**config.mk**
```make
export PLATFORM = asap7
export DESIGN_NAME = mux41_rr_tx
export DESIGN_NICKNAME = d
export VERILOG_FILES = /design/src/rtl/mux41_rr_tx.sv
export SDC_FILE = /design/constraint.sdc
export NUM_CORES = 1
export LEC_CHECK = 0
export BUFFER_PORTS_ARGS = -buffer_cell BUFx3_ASAP7_75t_R
export CORE_ASPECT_RATIO = 1.2
export CORE_UTILIZATION = 49
export CORNER = BC
export CTS_BUF_LIST = BUFx4_ASAP7_75t_R BUFx8_ASAP7_75t_R BUFx16f_ASAP7_75t_R
export CTS_CLUSTER_DIAMETER = 25
export DETAILED_ROUTE_END_ITERATION = 6
export PLACE_DENSITY = 0.82
export SLEW_MARGIN = 20
export SYNTH_ARGS = -nofsm -noshare
export SYNTH_HDL_FRONTEND = slang
export SYNTH_SLANG_ARGS = --single-unit
```
**constraint.sdc**
```tcl
# times in ps, capacitances in fF
create_clock -name clk -period 263 [get_ports clk]
set_clock_uncertainty 5 [all_clocks]
set_input_delay 13.15 -clock clk [delete_from_list [all_inputs] [get_ports clk]]
set_output_delay 13.15 -clock clk [all_outputs]
set_load 2 [all_outputs]
```
**src/rtl/mux41_rr_tx.sv**
```systemverilog
// mux41_rr_tx: four-channel round-robin merge onto one registered output
// slot. Each word is tagged with its source channel in s, so a downstream
// 1x4 demux can route y back out to the matching port.
module mux41_rr_tx #(
  parameter int WIDTH = 8
) (
  input  logic             clk,
  input  logic             rst_n,
  input  logic [WIDTH-1:0] d0,
  input  logic [WIDTH-1:0] d1,
  input  logic [WIDTH-1:0] d2,
  input  logic [WIDTH-1:0] d3,
  input  logic             v0,
  input  logic             v1,
  input  logic             v2,
  input  logic             v3,
  output logic             r0,
  output logic             r1,
  output logic             r2,
  output logic             r3,
  output logic [WIDTH-1:0] y,
  output logic [1:0]       s,
  output logic             y_valid,
  input  logic             y_ready
);

  localparam int NUM_CH = 4;

  logic [NUM_CH-1:0]            vld;
  logic [NUM_CH-1:0][WIDTH-1:0] dat;
  logic [NUM_CH-1:0]            rdy;
  logic [1:0]                   ptr;
  logic                         load_en;
  logic                         gnt_any;
  logic [1:0]                   gnt_idx;
  logic [1:0]                   idx;

  assign vld = {v3, v2, v1, v0};
  assign dat = {d3, d2, d1, d0};

  // The slot can take a new word when empty or when its current word drains
  // this cycle, so drain and refill share one edge with no bubble.
  assign load_en = !y_valid || y_ready;

  // Search from the pointer upward (mod 4); first valid channel wins.
  always_comb begin
    gnt_any = 1'b0;
    gnt_idx = ptr;
    idx     = ptr;
    for (int i = 0; i < NUM_CH; i++) begin
      idx = ptr + 2'(i);
      if (!gnt_any && vld[idx]) begin
        gnt_any = 1'b1;
        gnt_idx = idx;
      end
    end
  end

  // One-hot ready; held low during reset so no source sees a phantom accept.
  for (genvar k = 0; k < NUM_CH; k++) begin : g_rdy
    assign rdy[k] = rst_n && load_en && gnt_any && (gnt_idx == 2'(k));
  end

  assign {r3, r2, r1, r0} = rdy;

  // Output slot and pointer; everything holds while stalled.
  always_ff @(posedge clk or negedge rst_n) begin
    if (!rst_n) begin
      y       <= '0;
      s       <= 2'b00;
      y_valid <= 1'b0;
      ptr     <= 2'b00;
    end else if (load_en) begin
      if (gnt_any) begin
        y       <= dat[gnt_idx];
        s       <= gnt_idx;
        y_valid <= 1'b1;
        ptr     <= gnt_idx + 2'd1;
      end else begin
        y_valid <= 1'b0;
      end
    end
  end

endmodule

```
**asap7_excerpts/config.mk**
```make
# From asap7/config.mk (excerpt)
# The design's config.mk overrides what is set with ?=.
export DONT_USE_CELLS          = *x1p*_ASAP7* *xp*_ASAP7*
export DONT_USE_CELLS          += SDF* ICG*
export MIN_ROUTING_LAYER       ?= M2
export MIN_CLK_ROUTING_LAYER   ?= M4
export MAX_ROUTING_LAYER       ?= M7
```
**asap7_excerpts/tech.lef**
```lef
# From asap7/lef/asap7_tech_1x_201209.lef (excerpt)
LAYER M1
  TYPE ROUTING ;
  DIRECTION VERTICAL ;
  PITCH 0.036 ;
  WIDTH 0.018 ;
END M1
LAYER M2
  TYPE ROUTING ;
  DIRECTION HORIZONTAL ;
  WIDTH 0.018 ;
  PITCH 0.045 0.036 ;
END M2
LAYER M3
  TYPE ROUTING ;
  DIRECTION VERTICAL ;
  PITCH 0.036 ;
  WIDTH 0.018 ;
END M3
LAYER M4
  TYPE ROUTING ;
  DIRECTION HORIZONTAL ;
  PITCH 0.048 ;
  WIDTH 0.024 ;
END M4
LAYER M5
  TYPE ROUTING ;
  DIRECTION VERTICAL ;
  PITCH 0.048 ;
  WIDTH 0.024 ;
END M5
LAYER M6
  TYPE ROUTING ;
  DIRECTION HORIZONTAL ;
  PITCH 0.064 ;
  WIDTH 0.032 ;
END M6
LAYER M7
  TYPE ROUTING ;
  DIRECTION VERTICAL ;
  PITCH 0.064 ;
  WIDTH 0.032 ;
  TYPE ROUTING ;
  DIRECTION VERTICAL ;
END M7
# From asap7/lef/asap7sc7p5t_28_R_1x_220121a.lef (excerpt)
SITE asap7sc7p5t
  CLASS CORE ;
  SIZE 0.054 BY 0.270 ;
END asap7sc7p5t
```
**asap7_excerpts/setRC.tcl**
```tcl
# From asap7/setRC.tcl (excerpt)
# Resistance in kohm and capacitance in fF, per um of wire. Final timing uses extracted values instead.
set_layer_rc -layer M2 -resistance 4.62311E-02 -capacitance 1.84542E-01
set_layer_rc -layer M3 -resistance 3.63251E-02 -capacitance 1.53955E-01
set_layer_rc -layer M4 -resistance 2.03083E-02 -capacitance 1.89434E-01
set_layer_rc -layer M5 -resistance 1.93005E-02 -capacitance 1.71593E-01
set_layer_rc -layer M6 -resistance 1.18619E-02 -capacitance 1.76146E-01
set_layer_rc -layer M7 -resistance 1.25311E-02 -capacitance 1.47030E-01
set_wire_rc -signal -resistance 3.23151E-02 -capacitance 1.73323E-01
set_wire_rc -clock -resistance 5.13971E-02 -capacitance 1.44549E-01
```
**asap7_excerpts/cells.lib**
```liberty
/* Excerpt of the cell library that the flow read, with its values unchanged. Cells: for some kinds
   of gate, the type with the most instances after synthesis (run 1). Some cells of the worst setup
   path after layout (run 1) are included. Some of that path's arcs have their delay table, in full.
   Units and nominal conditions, the same in each file, are given once. Other cells, attributes and
   tables are omitted. */
/* asap7/lib/NLDM/asap7sc7p5t_AO_RVT_FF_nldm_211120.lib.gz */
library (asap7sc7p5t_AO_RVT_FF_nldm_211120) {
  delay_model : table_lookup;
  capacitive_load_unit (1,ff);
  leakage_power_unit : "1pW";
  time_unit : "1ps";
  voltage_unit : "1V";
  nom_temperature : 0;
  nom_voltage : 0.77;
  operating_conditions (PVT_0P77V_0C) {
    process : 1;
    temperature : 0;
    voltage : 0.77;
  }
  cell (AO21x1_ASAP7_75t_R) {
    area : 0.08748;
    leakage_power () {
      value : 82.0151;
    }
    pin (Y) {
      direction : output;
      function : "(A1 * A2) + (B)";
    }
    pin (A1) {
      direction : input;
      capacitance : 0.620008;
    }
    pin (A2) {
      direction : input;
      capacitance : 0.634173;
    }
    pin (B) {
      direction : input;
      capacitance : 0.634463;
    }
  }
}
/* asap7/lib/NLDM/asap7sc7p5t_INVBUF_RVT_FF_nldm_220122.lib.gz */
library (asap7sc7p5t_INVBUF_RVT_FF_nldm_211120) {
  lu_table_template (delay_template_7x7_x1) {
    variable_1 : input_net_transition;
    variable_2 : total_output_net_capacitance;
  }
  cell (INVx1_ASAP7_75t_R) {
    area : 0.04374;
    leakage_power () {
      value : 32.6162;
    }
    pin (Y) {
      direction : output;
      function : "!A";
      timing () {
        related_pin : "A";
        timing_sense : negative_unate;
        timing_type : combinational;
        cell_rise (delay_template_7x7_x1) {
          index_1 ("5, 10, 20, 40, 80, 160, 320");
          index_2 ("0.72, 1.44, 2.88, 5.76, 11.52, 23.04, 46.08");
          values ( \
            "5.14806, 7.10554, 10.9386, 18.4988, 33.611, 63.8098, 124.057", \
            "6.61307, 8.77241, 12.5882, 20.1878, 35.2695, 65.3812, 125.717", \
            "8.68634, 11.5546, 16.0743, 23.6779, 38.7117, 68.7532, 129.057", \
            "11.5826, 15.3862, 21.4407, 30.6086, 45.8807, 76.0423, 136.01", \
            "15.5679, 20.7902, 28.861, 41.2033, 59.6935, 89.9615, 149.886", \
            "21.3729, 28.3053, 39.0587, 55.8996, 80.5968, 117.616, 178.899", \
            "30.1036, 39.2435, 53.6985, 75.924, 109.691, 159.007, 233.942" \
          );
        }
      }
    }
    pin (A) {
      direction : input;
      capacitance : 0.683716;
    }
  }
}
/* asap7/lib/NLDM/asap7sc7p5t_OA_RVT_FF_nldm_211120.lib.gz */
library (asap7sc7p5t_OA_RVT_FF_nldm_211120) {
  cell (OA21x2_ASAP7_75t_R) {
    area : 0.10206;
    leakage_power () {
      value : 118.393;
    }
    pin (Y) {
      direction : output;
      function : "(A1 * B) + (A2 * B)";
    }
    pin (A1) {
      direction : input;
      capacitance : 0.618357;
    }
    pin (A2) {
      direction : input;
      capacitance : 0.64849;
    }
    pin (B) {
      direction : input;
      capacitance : 0.636321;
    }
  }
}
/* asap7/lib/NLDM/asap7sc7p5t_SIMPLE_RVT_FF_nldm_211120.lib.gz */
library (asap7sc7p5t_SIMPLE_RVT_FF_nldm_250407) {
  lu_table_template (delay_template_7x7) {
    variable_1 : input_net_transition;
    variable_2 : total_output_net_capacitance;
  }
  cell (AND4x1_ASAP7_75t_R) {
    area : 0.10206;
    pin (Y) {
      direction : output;
      function : "(A * B * C * D)";
      timing () {
        related_pin : "B";
        timing_sense : positive_unate;
        timing_type : combinational;
        cell_rise (delay_template_7x7) {
          index_1 ("5, 10, 20, 40, 80, 160, 320");
          index_2 ("0.72, 1.44, 2.88, 5.76, 11.52, 23.04, 46.08");
          values ( \
            "20.3351, 23.2283, 28.0631, 36.4554, 51.9949, 82.307, 142.704", \
            "21.2481, 24.134, 28.9659, 37.358, 52.9047, 83.2212, 143.623", \
            "23.2168, 26.0965, 30.9288, 39.3194, 54.8652, 85.2012, 145.603", \
            "26.3191, 29.2817, 34.2178, 42.7747, 58.3775, 88.7442, 149.107", \
            "30.9595, 33.9873, 38.9708, 47.5331, 63.3393, 93.8658, 154.26", \
            "37.8233, 40.9792, 46.0885, 54.7429, 70.5113, 101.122, 161.884", \
            "48.0208, 51.5069, 56.9477, 65.8693, 81.8156, 112.438, 173.087" \
          );
        }
      }
    }
    pin (A) {
      direction : input;
      capacitance : 0.65759;
    }
    pin (B) {
      direction : input;
      capacitance : 0.613859;
    }
    pin (C) {
      direction : input;
      capacitance : 0.612111;
    }
    pin (D) {
      direction : input;
      capacitance : 0.630056;
    }
  }
}
/* asap7/lib/NLDM/asap7sc7p5t_SEQ_RVT_FF_nldm_220123.lib */
library (asap7sc7p5t_SEQ_RVT_FF_nldm_220123) {
  lu_table_template (delay_template_7x7) {
    variable_1 : input_net_transition;
    variable_2 : total_output_net_capacitance;
  }
  cell (DFFASRHQNx1_ASAP7_75t_R) {
    area : 0.37908;
    leakage_power () {
      value : 190.671;
    }
    pin (QN) {
      direction : output;
      function : "IQN";
      timing () {
        related_pin : "CLK";
        timing_sense : non_unate;
        timing_type : rising_edge;
        cell_fall (delay_template_7x7) {
          index_1 ("5, 10, 20, 40, 80, 160, 320");
          index_2 ("0.72, 1.44, 2.88, 5.76, 11.52, 23.04, 46.08");
          values ( \
            "36.5224, 40.4407, 46.7566, 56.3899, 71.9257, 99.6584, 153.253", \
            "38.0546, 41.9779, 48.2945, 57.9249, 73.4601, 101.169, 154.744", \
            "40.8568, 44.7739, 51.0991, 60.73, 76.2625, 103.966, 157.508", \
            "45.0069, 48.9207, 55.2367, 64.8754, 80.4174, 108.155, 161.747", \
            "50.5199, 54.4289, 60.7485, 70.3828, 85.9414, 113.695, 167.257", \
            "57.7569, 61.6462, 67.9493, 77.5765, 93.1119, 120.851, 174.49", \
            "66.8251, 70.6945, 76.9778, 86.5942, 102.135, 129.85, 183.41" \
          );
        }
      }
    }
    pin (CLK) {
      direction : input;
      capacitance : 0.503152;
    }
    pin (D) {
      direction : input;
      capacitance : 0.623429;
    }
    pin (RESETN) {
      direction : input;
      capacitance : 0.802909;
    }
    pin (SETN) {
      direction : input;
      capacitance : 1.16446;
    }
    ff (IQN,IQNN) {
      clear : "!SETN";
      clocked_on : "CLK";
      next_state : "!D";
      preset : "!RESETN";
    }
  }
}
```
The excerpt's cells in the synthesized netlist (run 1)
- cells by type (cell type ; number ; total area (um^2)):
    AO21x1 ; 19 ; 1.662
    INVx1 ; 15 ; 0.656
    DFFASRHQNx1 ; 13 ; 4.928
    OA21x2 ; 12 ; 1.225
    AND4x1 ; 4 ; 0.408
    types not in the excerpt (19) ; 59 ; 6.809
    total ; 122 ; 15.688

Cell delays on the worst setup path of the routed design (run 1)
With extracted wires. A load is pins plus wire; the timer also models wire resistance, so a delay can differ from the table's value at that load.
- path type: reg-to-output
- clock arrival at the launching flip-flop: 37.3 ps
- arcs (cell type ; timing arc ; edge in and out ; input wire delay (ps) ; input transition (ps) ; fanout ; output load (fF) ; cell delay (ps) ; output arrival (ps)):
    DFFASRHQNx1 ; CLK -> QN ; rise -> fall ; 0.0 ; 14.5 ; 6 ; 5.12 ; 56.9 ; 94.1
    INVx1 ; A -> Y ; fall -> rise ; 0.3 ; 39.4 ; 6 ; 4.31 ; 25.6 ; 120.0
    AO32x1 ; A1 -> Y ; rise -> rise ; 0.4 ; 35.0 ; 3 ; 3.15 ; 31.0 ; 151.4
    AO221x2 ; C -> Y ; rise -> rise ; 0.3 ; 24.2 ; 19 ; 14.41 ; 38.4 ; 190.1
    AND4x1 ; B -> Y ; rise -> rise ; 3.2 ; 52.3 ; 1 ; 0.91 ; 28.5 ; 221.8
    BUFx3 ; A -> Y ; rise -> rise ; 0.1 ; 12.2 ; 1 ; 2.15 ; 14.5 ; 236.3
- data arrival time: 236.5 ps
- data required time: 244.9 ps
- path slack: 8.3 ps

==> flow_summary.json, run 1 <==
{
  "status": "complete, but fails checks",
  "violations": "hold timing",
  "clk_pin_slew_ps": 15,
  "critical_path.startpoint_type": "register",
  "synth_top_area_share_pct": 31.4,
  "clock_path_buffers": 2,
  "root_buffer": "BUFx4",
  "dr.pass1.iters": 4,
  "path_delay_family": "compound AO/OA/AOI/OAI gates",
  "leakage_nw": 11.6,
  "p_per_area_nw_per_um2": 23100,
  "mostFrequentLayoutCells": "BUFx3, AO21x1, INVx1",
  "crit_path_end": "r2",
  "worst_hold_slack_ps": -1.01,
  "synthToLayoutAreaGrowth_pct": 43.9,
  "nets": 235,
  "synth-seq-cells": 13,
  "grt_pass1_vias": 1460,
  "slowest_delay_ps": 57,
  "final_common_cell": "BUFx3",
  "grt_max_degree": 22,
  "ys.flop_type": "DFFASRHQNx1",
  "slew_headroom_pct": 81.3,
  "clock-sinks": 13,
  "numCtsBuffers": 3,
  "period_share_pct": 96.8,
  "wl_per_cell_um": 1.67,
  "viasPerCell": 6.33,
  "r2r_end": "y[7]$_DFFE_PN0P_",
  "wl_um": 399,
  "wl_m4_um": 43,
  "overflow": 0,
  "wl_m3_um": 195,
  "synth_area_per_cell_um2": 0.129,
  "async_flop_share_pct": 100,
  "ys_seq_area_share_pct": 31.4,
  "drc_errors": 0,
  "dr.first_iter.drc_count": 36,
  "diodes": 0,
  "drv_slew": 0,
  "numPortBuffers": 53,
  "crit_required_ps": 245,
  "fmax_ghz": 3.93,
  "grt_setup_unrepaired": "false",
  "crit_cells": 5,
  "setup_ws_ps": 8.32,
  "num_rows": 22,
  "fin_setup_tns_ps": 0,
  "yosys_warnings": 1,
  "die_area_um2": 58.7,
  "cp.buffers_inverters": 2,
  "synthCells": 122,
  "hp-class": "in -> async",
  "start_util_pct": 51.5,
  "place_congestion": 0.475,
  "startpoint": "ptr[1]$_DFFE_PN0P_",
  "tightest_slew_ps": 59.7,
  "drive_gt1_share_pct": 49.7,
  "core_um2": 30.5,
  "setup_violations": 0,
  "end_kind": "primary output",
  "power_uw": 522,
  "syn_area_um2": 15.7,
  "worstPathCellList": "INVx1 > AO32x1 > AO221x2 > AND4x1 > BUFx3",
  "num_vias": 1514,
  "dp_hpwl_um": 308,
  "pin_count": 54,
  "worst_path_max_delay_cell": "DFFASRHQNx1",
  "ff2ff_path_depth": 7,
  "wl_m2_um": 128,
  "grt_usage_pct": 8.59,
  "ir_worst_vdd_mv": 12.7,
  "fill_cells": 168,
  "finalHoldViolations": 7,
  "htree_levels": 1,
  "synth_top_cell_by_area": "DFFASRHQNx1",
  "die_w_um": 7.17,
  "ant_nets": 0,
  "clk_latency_ps": 37,
  "cts_tree": "done",
  "crit_path_max_fanout": 19,
  "period_minus_slack_ps": 255,
  "rrSetupSlack_ps": 28,
  "path_class": "reg -> out",
  "synth_area_leaders": "DFFASRHQNx1, AO21x1, OA21x2",
  "die_h_um": 8.20,
  "grt_pass1_wl_um": 648,
  "maxCapViolations": 0,
  "worstReg2RegStart": "ptr[1]$_DFFE_PN0P_",
  "critPathArrivalTime_ps": 237,
  "preCtsSetupSlack_ps": 28.5,
  "synth.distinct_cells": 24
}
cells in the mapped netlist, drive strengths merged, types with 2 or more instances:
cell       instances
AO221              8
OA21              12
OR2                2
OAI21              2
DFFASRHQN         13
INV               15
AOI21              5
OA211              8
NAND2              9
AND4               4
BUF                8
AO21              19
AND2               4
OR3                2
NOR2               2
AOI221             3
worst min path at each step:
stage                                    end  start
final                       s[0]$_DFFE_PN0P_  rst_n
after global routing        s[1]$_DFFE_PN0P_  rst_n
after CTS                   y[7]$_DFFE_PN0P_  d2[7]
after detailed placement    s[1]$_DFFE_PN0P_  rst_n
after global placement      s[0]$_DFFE_PN0P_  rst_n
after floorplan           ptr[0]$_DFFE_PN0P_  rst_n
cell families after synthesis:
group	after synthesis	synth area share (%)
flip-flops	13	31.4
AND/OR/NAND/NOR	24	13.8
XOR/XNOR	1	1.02
AO/OA/AOI/OAI	60	43.4
buffers and inverters	23	10.0
other	1	0.279
flip-flops by register name, indices dropped and copies added, names as in the netlist:
name and flops:
y 8, y_valid 1, s 2, ptr 2
worst reg2reg max path, stage by stage, from the launching register on:
cell	delay, ps
DFFASRHQNx1	57
INVx1	26
AO32x1	31
AO221x2	39
AOI221x1	22
BUFx2	19
AOI221x1	10
BUFx2	15
per-stage QoR:
stage / hold slack (ps) / std cells / util [%] / instance area [µm²]
6_report: -1.01 / 239 / 74.1 / 22.6
5_1_grt: 0.692 / 239 / 74.1 / 22.6
3_3_place_gp: 12.3 / 225 / 70.2 / 21.4
3_5_place_dp: 12.1 / 225 / 70.2 / 21.4
2_1_floorplan: -8.75 / 134 / - / 16.2
4_1_cts: 0.0261 / 237 / 73.5 / 22.4
what timing repair did:
| action | in CTS | in global routing |
|---|---|---|
| resized for setup | 1 | 0 |
| hold buffers | 8 | 0 |
| setup buffers | 0 | 2 |
| hold endpoints to repair | 15 | 0 |
| setup endpoints to repair | 2 | 2 |
layout make-up:
cell class / count / area, µm² / area share [%]
inverter: 15 / 0.656 / 2.91
sequential: 13 / 4.93 / 21.8
tap: 44 / 1.28 / 5.68
timing repair buffer: 65 / 5.57 / 24.7
tie: 13 / 0.569 / 2.52
multi-input combinational: 85 / 9.16 / 40.6
clock buffer: 4 / 0.408 / 1.81
metal layers:
layer	GRT usage (%)	share of wire, %	vias to the layer above
M7	0	0	-
M6	0	0	0
M5	4.58	7.8	0
M4	2.44	11	30
M3	17.5	49	118
M2	17.5	32	786
M1	-	-	580
power breakdown:
group	switching (mW)	leakage, nW	internal (mW)
Clock	0.0269	0.304	0.0362
Sequential	0.0308	1.58	0.121
Combinational	0.142	9.68	0.165
Note: power is estimated with default switching activity, not from simulation.
==> inputs of run 2 (changes only) <==
--- a/config.mk
+++ b/config.mk
@@ -12,7 +12,7 @@
 export CTS_BUF_LIST = BUFx4_ASAP7_75t_R BUFx8_ASAP7_75t_R BUFx16f_ASAP7_75t_R
 export CTS_CLUSTER_DIAMETER = 25
 export DETAILED_ROUTE_END_ITERATION = 6
-export PLACE_DENSITY = 0.82
+export PLACE_DENSITY_LB_ADDON = 0.08
 export SLEW_MARGIN = 20
 export SYNTH_ARGS = -nofsm -noshare
 export SYNTH_HDL_FRONTEND = slang
==> flow_summary.json, run 2 (synthesized netlist as in run 1, its figures left out) <==
{
  "clock-sinks": 13,
  "finalHoldViolations": 0,
  "crit_path_max_fanout": 19,
  "pin_count": 54,
  "p_sw_uw": 200,
  "final_cells": 240,
  "grt_usage_pct": 8.23,
  "clock_power_share_pct": 12.0,
  "drc_errors": 0,
  "critical_path.startpoint_type": "register",
  "top_register": "y",
  "largest_registers": "y: 8 flops, ptr: 2 flops, s: 2 flops",
  "grt_pass1_wl_um": 627,
  "fmax_ghz": 4.02,
  "ff2ff_path_depth": 7,
  "nets": 236,
  "numPortBuffers": 53,
  "grt_pass1_vias": 1446,
  "p_per_area_nw_per_um2": 23200,
  "power_uw": 526,
  "dr.first_iter.drc_count": 42,
  "largest_register_ffs": 8,
  "crit_required_ps": 245,
  "dp_cells": 225,
  "setup_violations": 0,
  "path_class": "reg -> out",
  "grt_max_degree": 22,
  "cts_tree": "done",
  "overflow": 0,
  "die_h_um": 8.20,
  "die_area_um2": 58.7,
  "hp-class": "in -> async",
  "dr.pass1.iters": 4,
  "viasPerCell": 6.21,
  "ir_worst_vdd_mv": 12.2,
  "root_buffer": "BUFx4",
  "clk_pin_slew_ps": 14,
  "synthToLayoutAreaGrowth_pct": 44.5,
  "swShare_pct": 38.0,
  "grt_setup_unrepaired": "false",
  "p_seq_share_pct": 29.1,
  "num_rows": 22,
  "fin_setup_tns_ps": 0,
  "status": "completed",
  "core_um2": 30.5,
  "tightest_slew_ps": 63.9,
  "numCtsBuffers": 3,
  "wl_per_cell_um": 1.62,
  "mostFrequentLayoutCells": "BUFx3, AO21x1, INVx1",
  "drive_gt1_share_pct": 50.5,
  "num_vias": 1491,
  "maxCapViolations": 0,
  "diodes": 0,
  "drv_slew": 0,
  "start_util_pct": 51.5,
  "slew_headroom_pct": 80.0,
  "period_share_pct": 94.7,
  "critPathArrivalTime_ps": 231,
  "clk_latency_ps": 37,
  "intPower_uw": 326,
  "place_area_um2": 21.4,
  "pwr-share-comb_pct": 58.9,
  "htree_levels": 1,
  "dp_hpwl_um": 292,
  "clock_path_buffers": 2,
  "end_kind": "primary output",
  "place_congestion": 0.513,
  "leakage_nw": 11.6,
  "wl_um": 388,
  "die_w_um": 7.17,
  "period_minus_slack_ps": 249,
  "ant_nets": 0,
  "final_common_cell": "BUFx3",
  "postLayoutCellArea_um2": 22.7,
  "worst_hold_slack_ps": 0.386
}
## run 2: final timing paths
kind,start,endpoint,slack [ps]
max,ptr[1]$_DFFE_PN0P_,r0,14
min,rst_n,ptr[0]$_DFFE_PN0P_,0.4
max reg2reg,ptr[1]$_DFFE_PN0P_,y[7]$_DFFE_PN0P_,33
min reg2reg,s[1]$_DFFE_PN0P_,s[1]$_DFFE_PN0P_,35
max in group asynchronous,rst_n,y[0]$_DFFE_PN0P_,242
min in group clk,y_ready,y_valid$_DFFE_PN0P_,0.8
## run 2: cell type report
cell class	count	area, µm²
inverters	15	0.671
well taps	44	1.28
tie cells	13	0.569
clock buffers	4	0.408
repair buffers	66	5.66
fillers	177	7.80
multi-input cells	85	9.16
flip-flops and latches	13	4.93
## run 2: worst max-delay path, stage by stage (launching register included)
cell	delay, ps
DFFASRHQNx1	58
INVx2	20
AO32x1	29
AO221x2	37
AND4x1	29
BUFx3	14
## run 2: through the flow
step,setup WS [ps],utilization (%)
floorplan,66.4,-
global placement,29.3,70.2
detailed placement,25.5,70.2
CTS,4.39,73.5
global route,9.35,74.4
finish,14.1,74.4
## run 2: per-layer routing
layer / routed length [µm] / GRT usage (%) / vias to the layer above / part of all wire (%)
M3: 184 / 16.3 / 118 / 47
M5: 29 / 4.01 / 0 / 7.5
M2: 123 / 16.9 / 761 / 32
M7: 0 / 0 / - / 0
M4: 50 / 3.01 / 30 / 13
M1: - / - / 582 / -
M6: 0 / 0 / 0 / 0
## run 2: timing repair
action	in CTS	in global routing
hold buffers	8	0
setup buffers	0	3
endpoints found under the setup margin	2	3
hold endpoints to repair	15	0
cloned	0	0
resized for setup	1	1
## run 2: power groups by stage
stage	Clock (mW)	Combinational [mW]	Sequential [mW]
after floorplan	0	0.235	0.146
after global placement	0	0.290	0.153
after detailed placement	0	0.291	0.154
after CTS	0.0634	0.299	0.153
after global routing	0.0654	0.321	0.155
final	0.0632	0.310	0.153
==> inputs of run 3 (changes only) <==
--- a/config.mk
+++ b/config.mk
@@ -5,9 +5,10 @@
 export SDC_FILE = /design/constraint.sdc
 export NUM_CORES = 1
 export LEC_CHECK = 0
+export ABC_AREA = 1
 export BUFFER_PORTS_ARGS = -buffer_cell BUFx3_ASAP7_75t_R
 export CORE_ASPECT_RATIO = 1.2
-export CORE_UTILIZATION = 49
+export CORE_UTILIZATION = 51
 export CORNER = BC
 export CTS_BUF_LIST = BUFx4_ASAP7_75t_R BUFx8_ASAP7_75t_R BUFx16f_ASAP7_75t_R
 export CTS_CLUSTER_DIAMETER = 25
==> flow_summary.json, run 3 <==
{
  "yosys.cell_count.top_type": "OAI21x1",
  "hp-class": "in -> reg",
  "numCtsBuffers": 3,
  "diodes": 0,
  "end_kind": "primary output",
  "dr.first_iter.drc_count": 28,
  "num_vias": 2190,
  "synth-seq-cells": 13,
  "period_share_pct": 109,
  "violations": "setup timing",
  "tightest_slew_ps": 47.7,
  "ant_nets": 0,
  "top_register": "y",
  "clock_path_buffers": 2,
  "fmax_ghz": 3.49,
  "synth_area_leaders": "OAI21x1, DFFASRHQNx1, NAND2x1",
  "syn_area_um2": 24.3,
  "clk_pin_slew_ps": 13,
  "wl_um": 594,
  "yosys_warnings": 1,
  "grt_pass1_vias": 2167,
  "largest_register_ffs": 8,
  "die_area_um2": 79.4,
  "grt_setup_unrepaired": "true",
  "nets": 373,
  "synthCells": 204,
  "final_common_cell": "BUFx3",
  "utilization_pct": 83.3,
  "num_rows": 27,
  "drc_errors": 0,
  "start_util_pct": 53.2,
  "crit_required_ps": 245,
  "cts_tree": "done",
  "clk_latency_ps": 37,
  "drv_slew": 0,
  "die_h_um": 9.56,
  "path_delay_family": "simple AND/OR/NAND/NOR gates",
  "overflow": 0,
  "synth_top_area_share_pct": 25.9,
  "core_um2": 45.7,
  "cp.buffers_inverters": 4,
  "root_buffer": "BUFx4",
  "drive_gt1_share_pct": 48.6,
  "critical_path.startpoint_type": "register",
  "status": "complete, but fails checks",
  "clock-sinks": 13,
  "yosys-top-cells-count": "OAI21x1, NAND2x1, INVx1",
  "path_class": "reg -> out",
  "worstPathCellList": "BUFx6f > BUFx6f > NOR2x2 > NOR2x1 > NAND2x1 > NAND2x2 > NOR3x2 > NAND2x1 > OAI21x1 > INVx1 > AND2x2 > AND3x1 > BUFx3",
  "pin_count": 54,
  "htree_levels": 1,
  "setup_violations": 13,
  "dr.pass1.iters": 4,
  "grt_pass1_wl_um": 944,
  "synth_area_per_cell_um2": 0.119,
  "wl_per_cell_um": 1.53,
  "slowest_delay_ps": 43,
  "grt_max_degree": 17,
  "die_w_um": 8.30,
  "ys_seq_area_share_pct": 20.3,
  "maxCapViolations": 0,
  "slew_headroom_pct": 85.1,
  "numPortBuffers": 53,
  "synthToLayoutAreaGrowth_pct": 56.4,
  "critPathArrivalTime_ps": 268,
  "mostFrequentLayoutCells": "BUFx3, OAI21x1, BUFx2",
  "synth.distinct_cells": 23,
  "synth_top_cell_by_area": "OAI21x1",
  "period_minus_slack_ps": 286,
  "dp_hpwl_um": 451,
  "largest_registers": "y: 8 flops, ptr: 2 flops, s: 2 flops",
  "viasPerCell": 5.66,
  "async_flop_share_pct": 100,
  "grt_usage_pct": 9.38,
  "finalHoldViolations": 0,
  "worst_path_max_delay_cell": "DFFASRHQNx1",
  "setup_ws_ps": -23.1,
  "place_congestion": 0.525,
  "crit_path_max_fanout": 8,
  "ys.flop_type": "DFFASRHQNx1"
}
[run 3: changes by cell type in the layout (fill, tap and decap cells not counted), moves of 12 or more]
| cell | before | now |
|---|---|---|
| OAI21x1 | 2 | 54 |
| BUFx2 | 8 | 30 |
| BUFx3 | 58 | 79 |
| AO21x1 | 19 | 2 |
| NAND2x1 | 9 | 23 |
| NAND3x1 | 0 | 13 |
| INVx1 | 14 | 26 |
| NOR2x2 | 0 | 12 |
[run 3: layer usage]
metal | wire [µm] | track usage [%] | vias up
M7 | 0 | 0 | -
M6 | 0 | 0 | 0
M5 | 22 | 2.50 | 0
M4 | 42 | 2.82 | 30
M3 | 338 | 22.3 | 106
M2 | 189 | 17.3 | 1155
M1 | - | - | 899
[run 3: worst paths after layout]
check	startpoint	to	slack (ps)	cells past startpoint
hold reg to reg	s[0]$_DFFE_PN0P_	s[0]$_DFFE_PN0P_	38	1
setup / recovery	ptr[0]$_DFFE_PN0P_	r3	-23	13
max in group asynchronous	rst_n	ptr[0]$_DFFE_PN0P_	231	4
min in group asynchronous	rst_n	y[0]$_DFFE_PN0P_	9	4
hold / removal	d2[2]	y[2]$_DFFE_PN0P_	3	5
setup reg to reg	ptr[0]$_DFFE_PN0P_	y[5]$_DFFE_PN0P_	-8	15
[run 3: metrics by stage]
stage	setup slack, ps	cell area (µm²)	hold slack (ps)	std cells	TNS, ps
6_report	-23.1	38.0	2.72	387	-119
3_3_place_gp	0.254	32.5	12.1	336	0
4_1_cts	-22.1	36.2	3.14	379	-87.7
2_1_floorplan	-15.2	25.0	-8.75	216	-136
3_5_place_dp	-1.17	32.5	12.0	336	-2.84
5_1_grt	-31.3	38.0	4.23	387	-244
[run 3: tightest hold or removal path, delay by kind of cell]
kind | cells | cell delay, ps
and+or+nand+nor | 2 | 18
AOI/OAI and AO/OA | 2 | 15
buffers and inverters | 1 | 10
[run 3: repair_timing]
item	4_1_cts	5_1_grt
setup endpoints to repair	13	15
pin swaps	9	22
gates resized for setup	6	20
setup buffers	9	8
hold buffers	30	0
endpoints found under the hold margin	22	0
cloned	0	1
[run 3: area by class of cell]
type	count	area [µm²]
multi-input cells	151	17.7
repair buffers	121	11.3
fillers	221	7.64
flip-flops and latches	13	4.93
well taps	54	1.57
inverters	31	1.53
tie cells	13	0.569
clock buffers	4	0.408
[run 3: logic make-up (layout without fill, tap and decap cells)]
| logic type | Yosys count | count (layout) | synth area share [%] |
|---|---|---|---|
| simple gates | 82 | 82 | 36.7 |
| compound gates | 67 | 67 | 31.8 |
| other cells | 1 | 13 | 0.180 |
| xor+xnor | 2 | 2 | 1.38 |
| flops | 13 | 13 | 20.3 |
| buf+inv | 39 | 156 | 9.72 |
Power of run 3 is not shown: default switching activity piles up to over one toggle a cycle in this logic, so the estimate is an artifact.
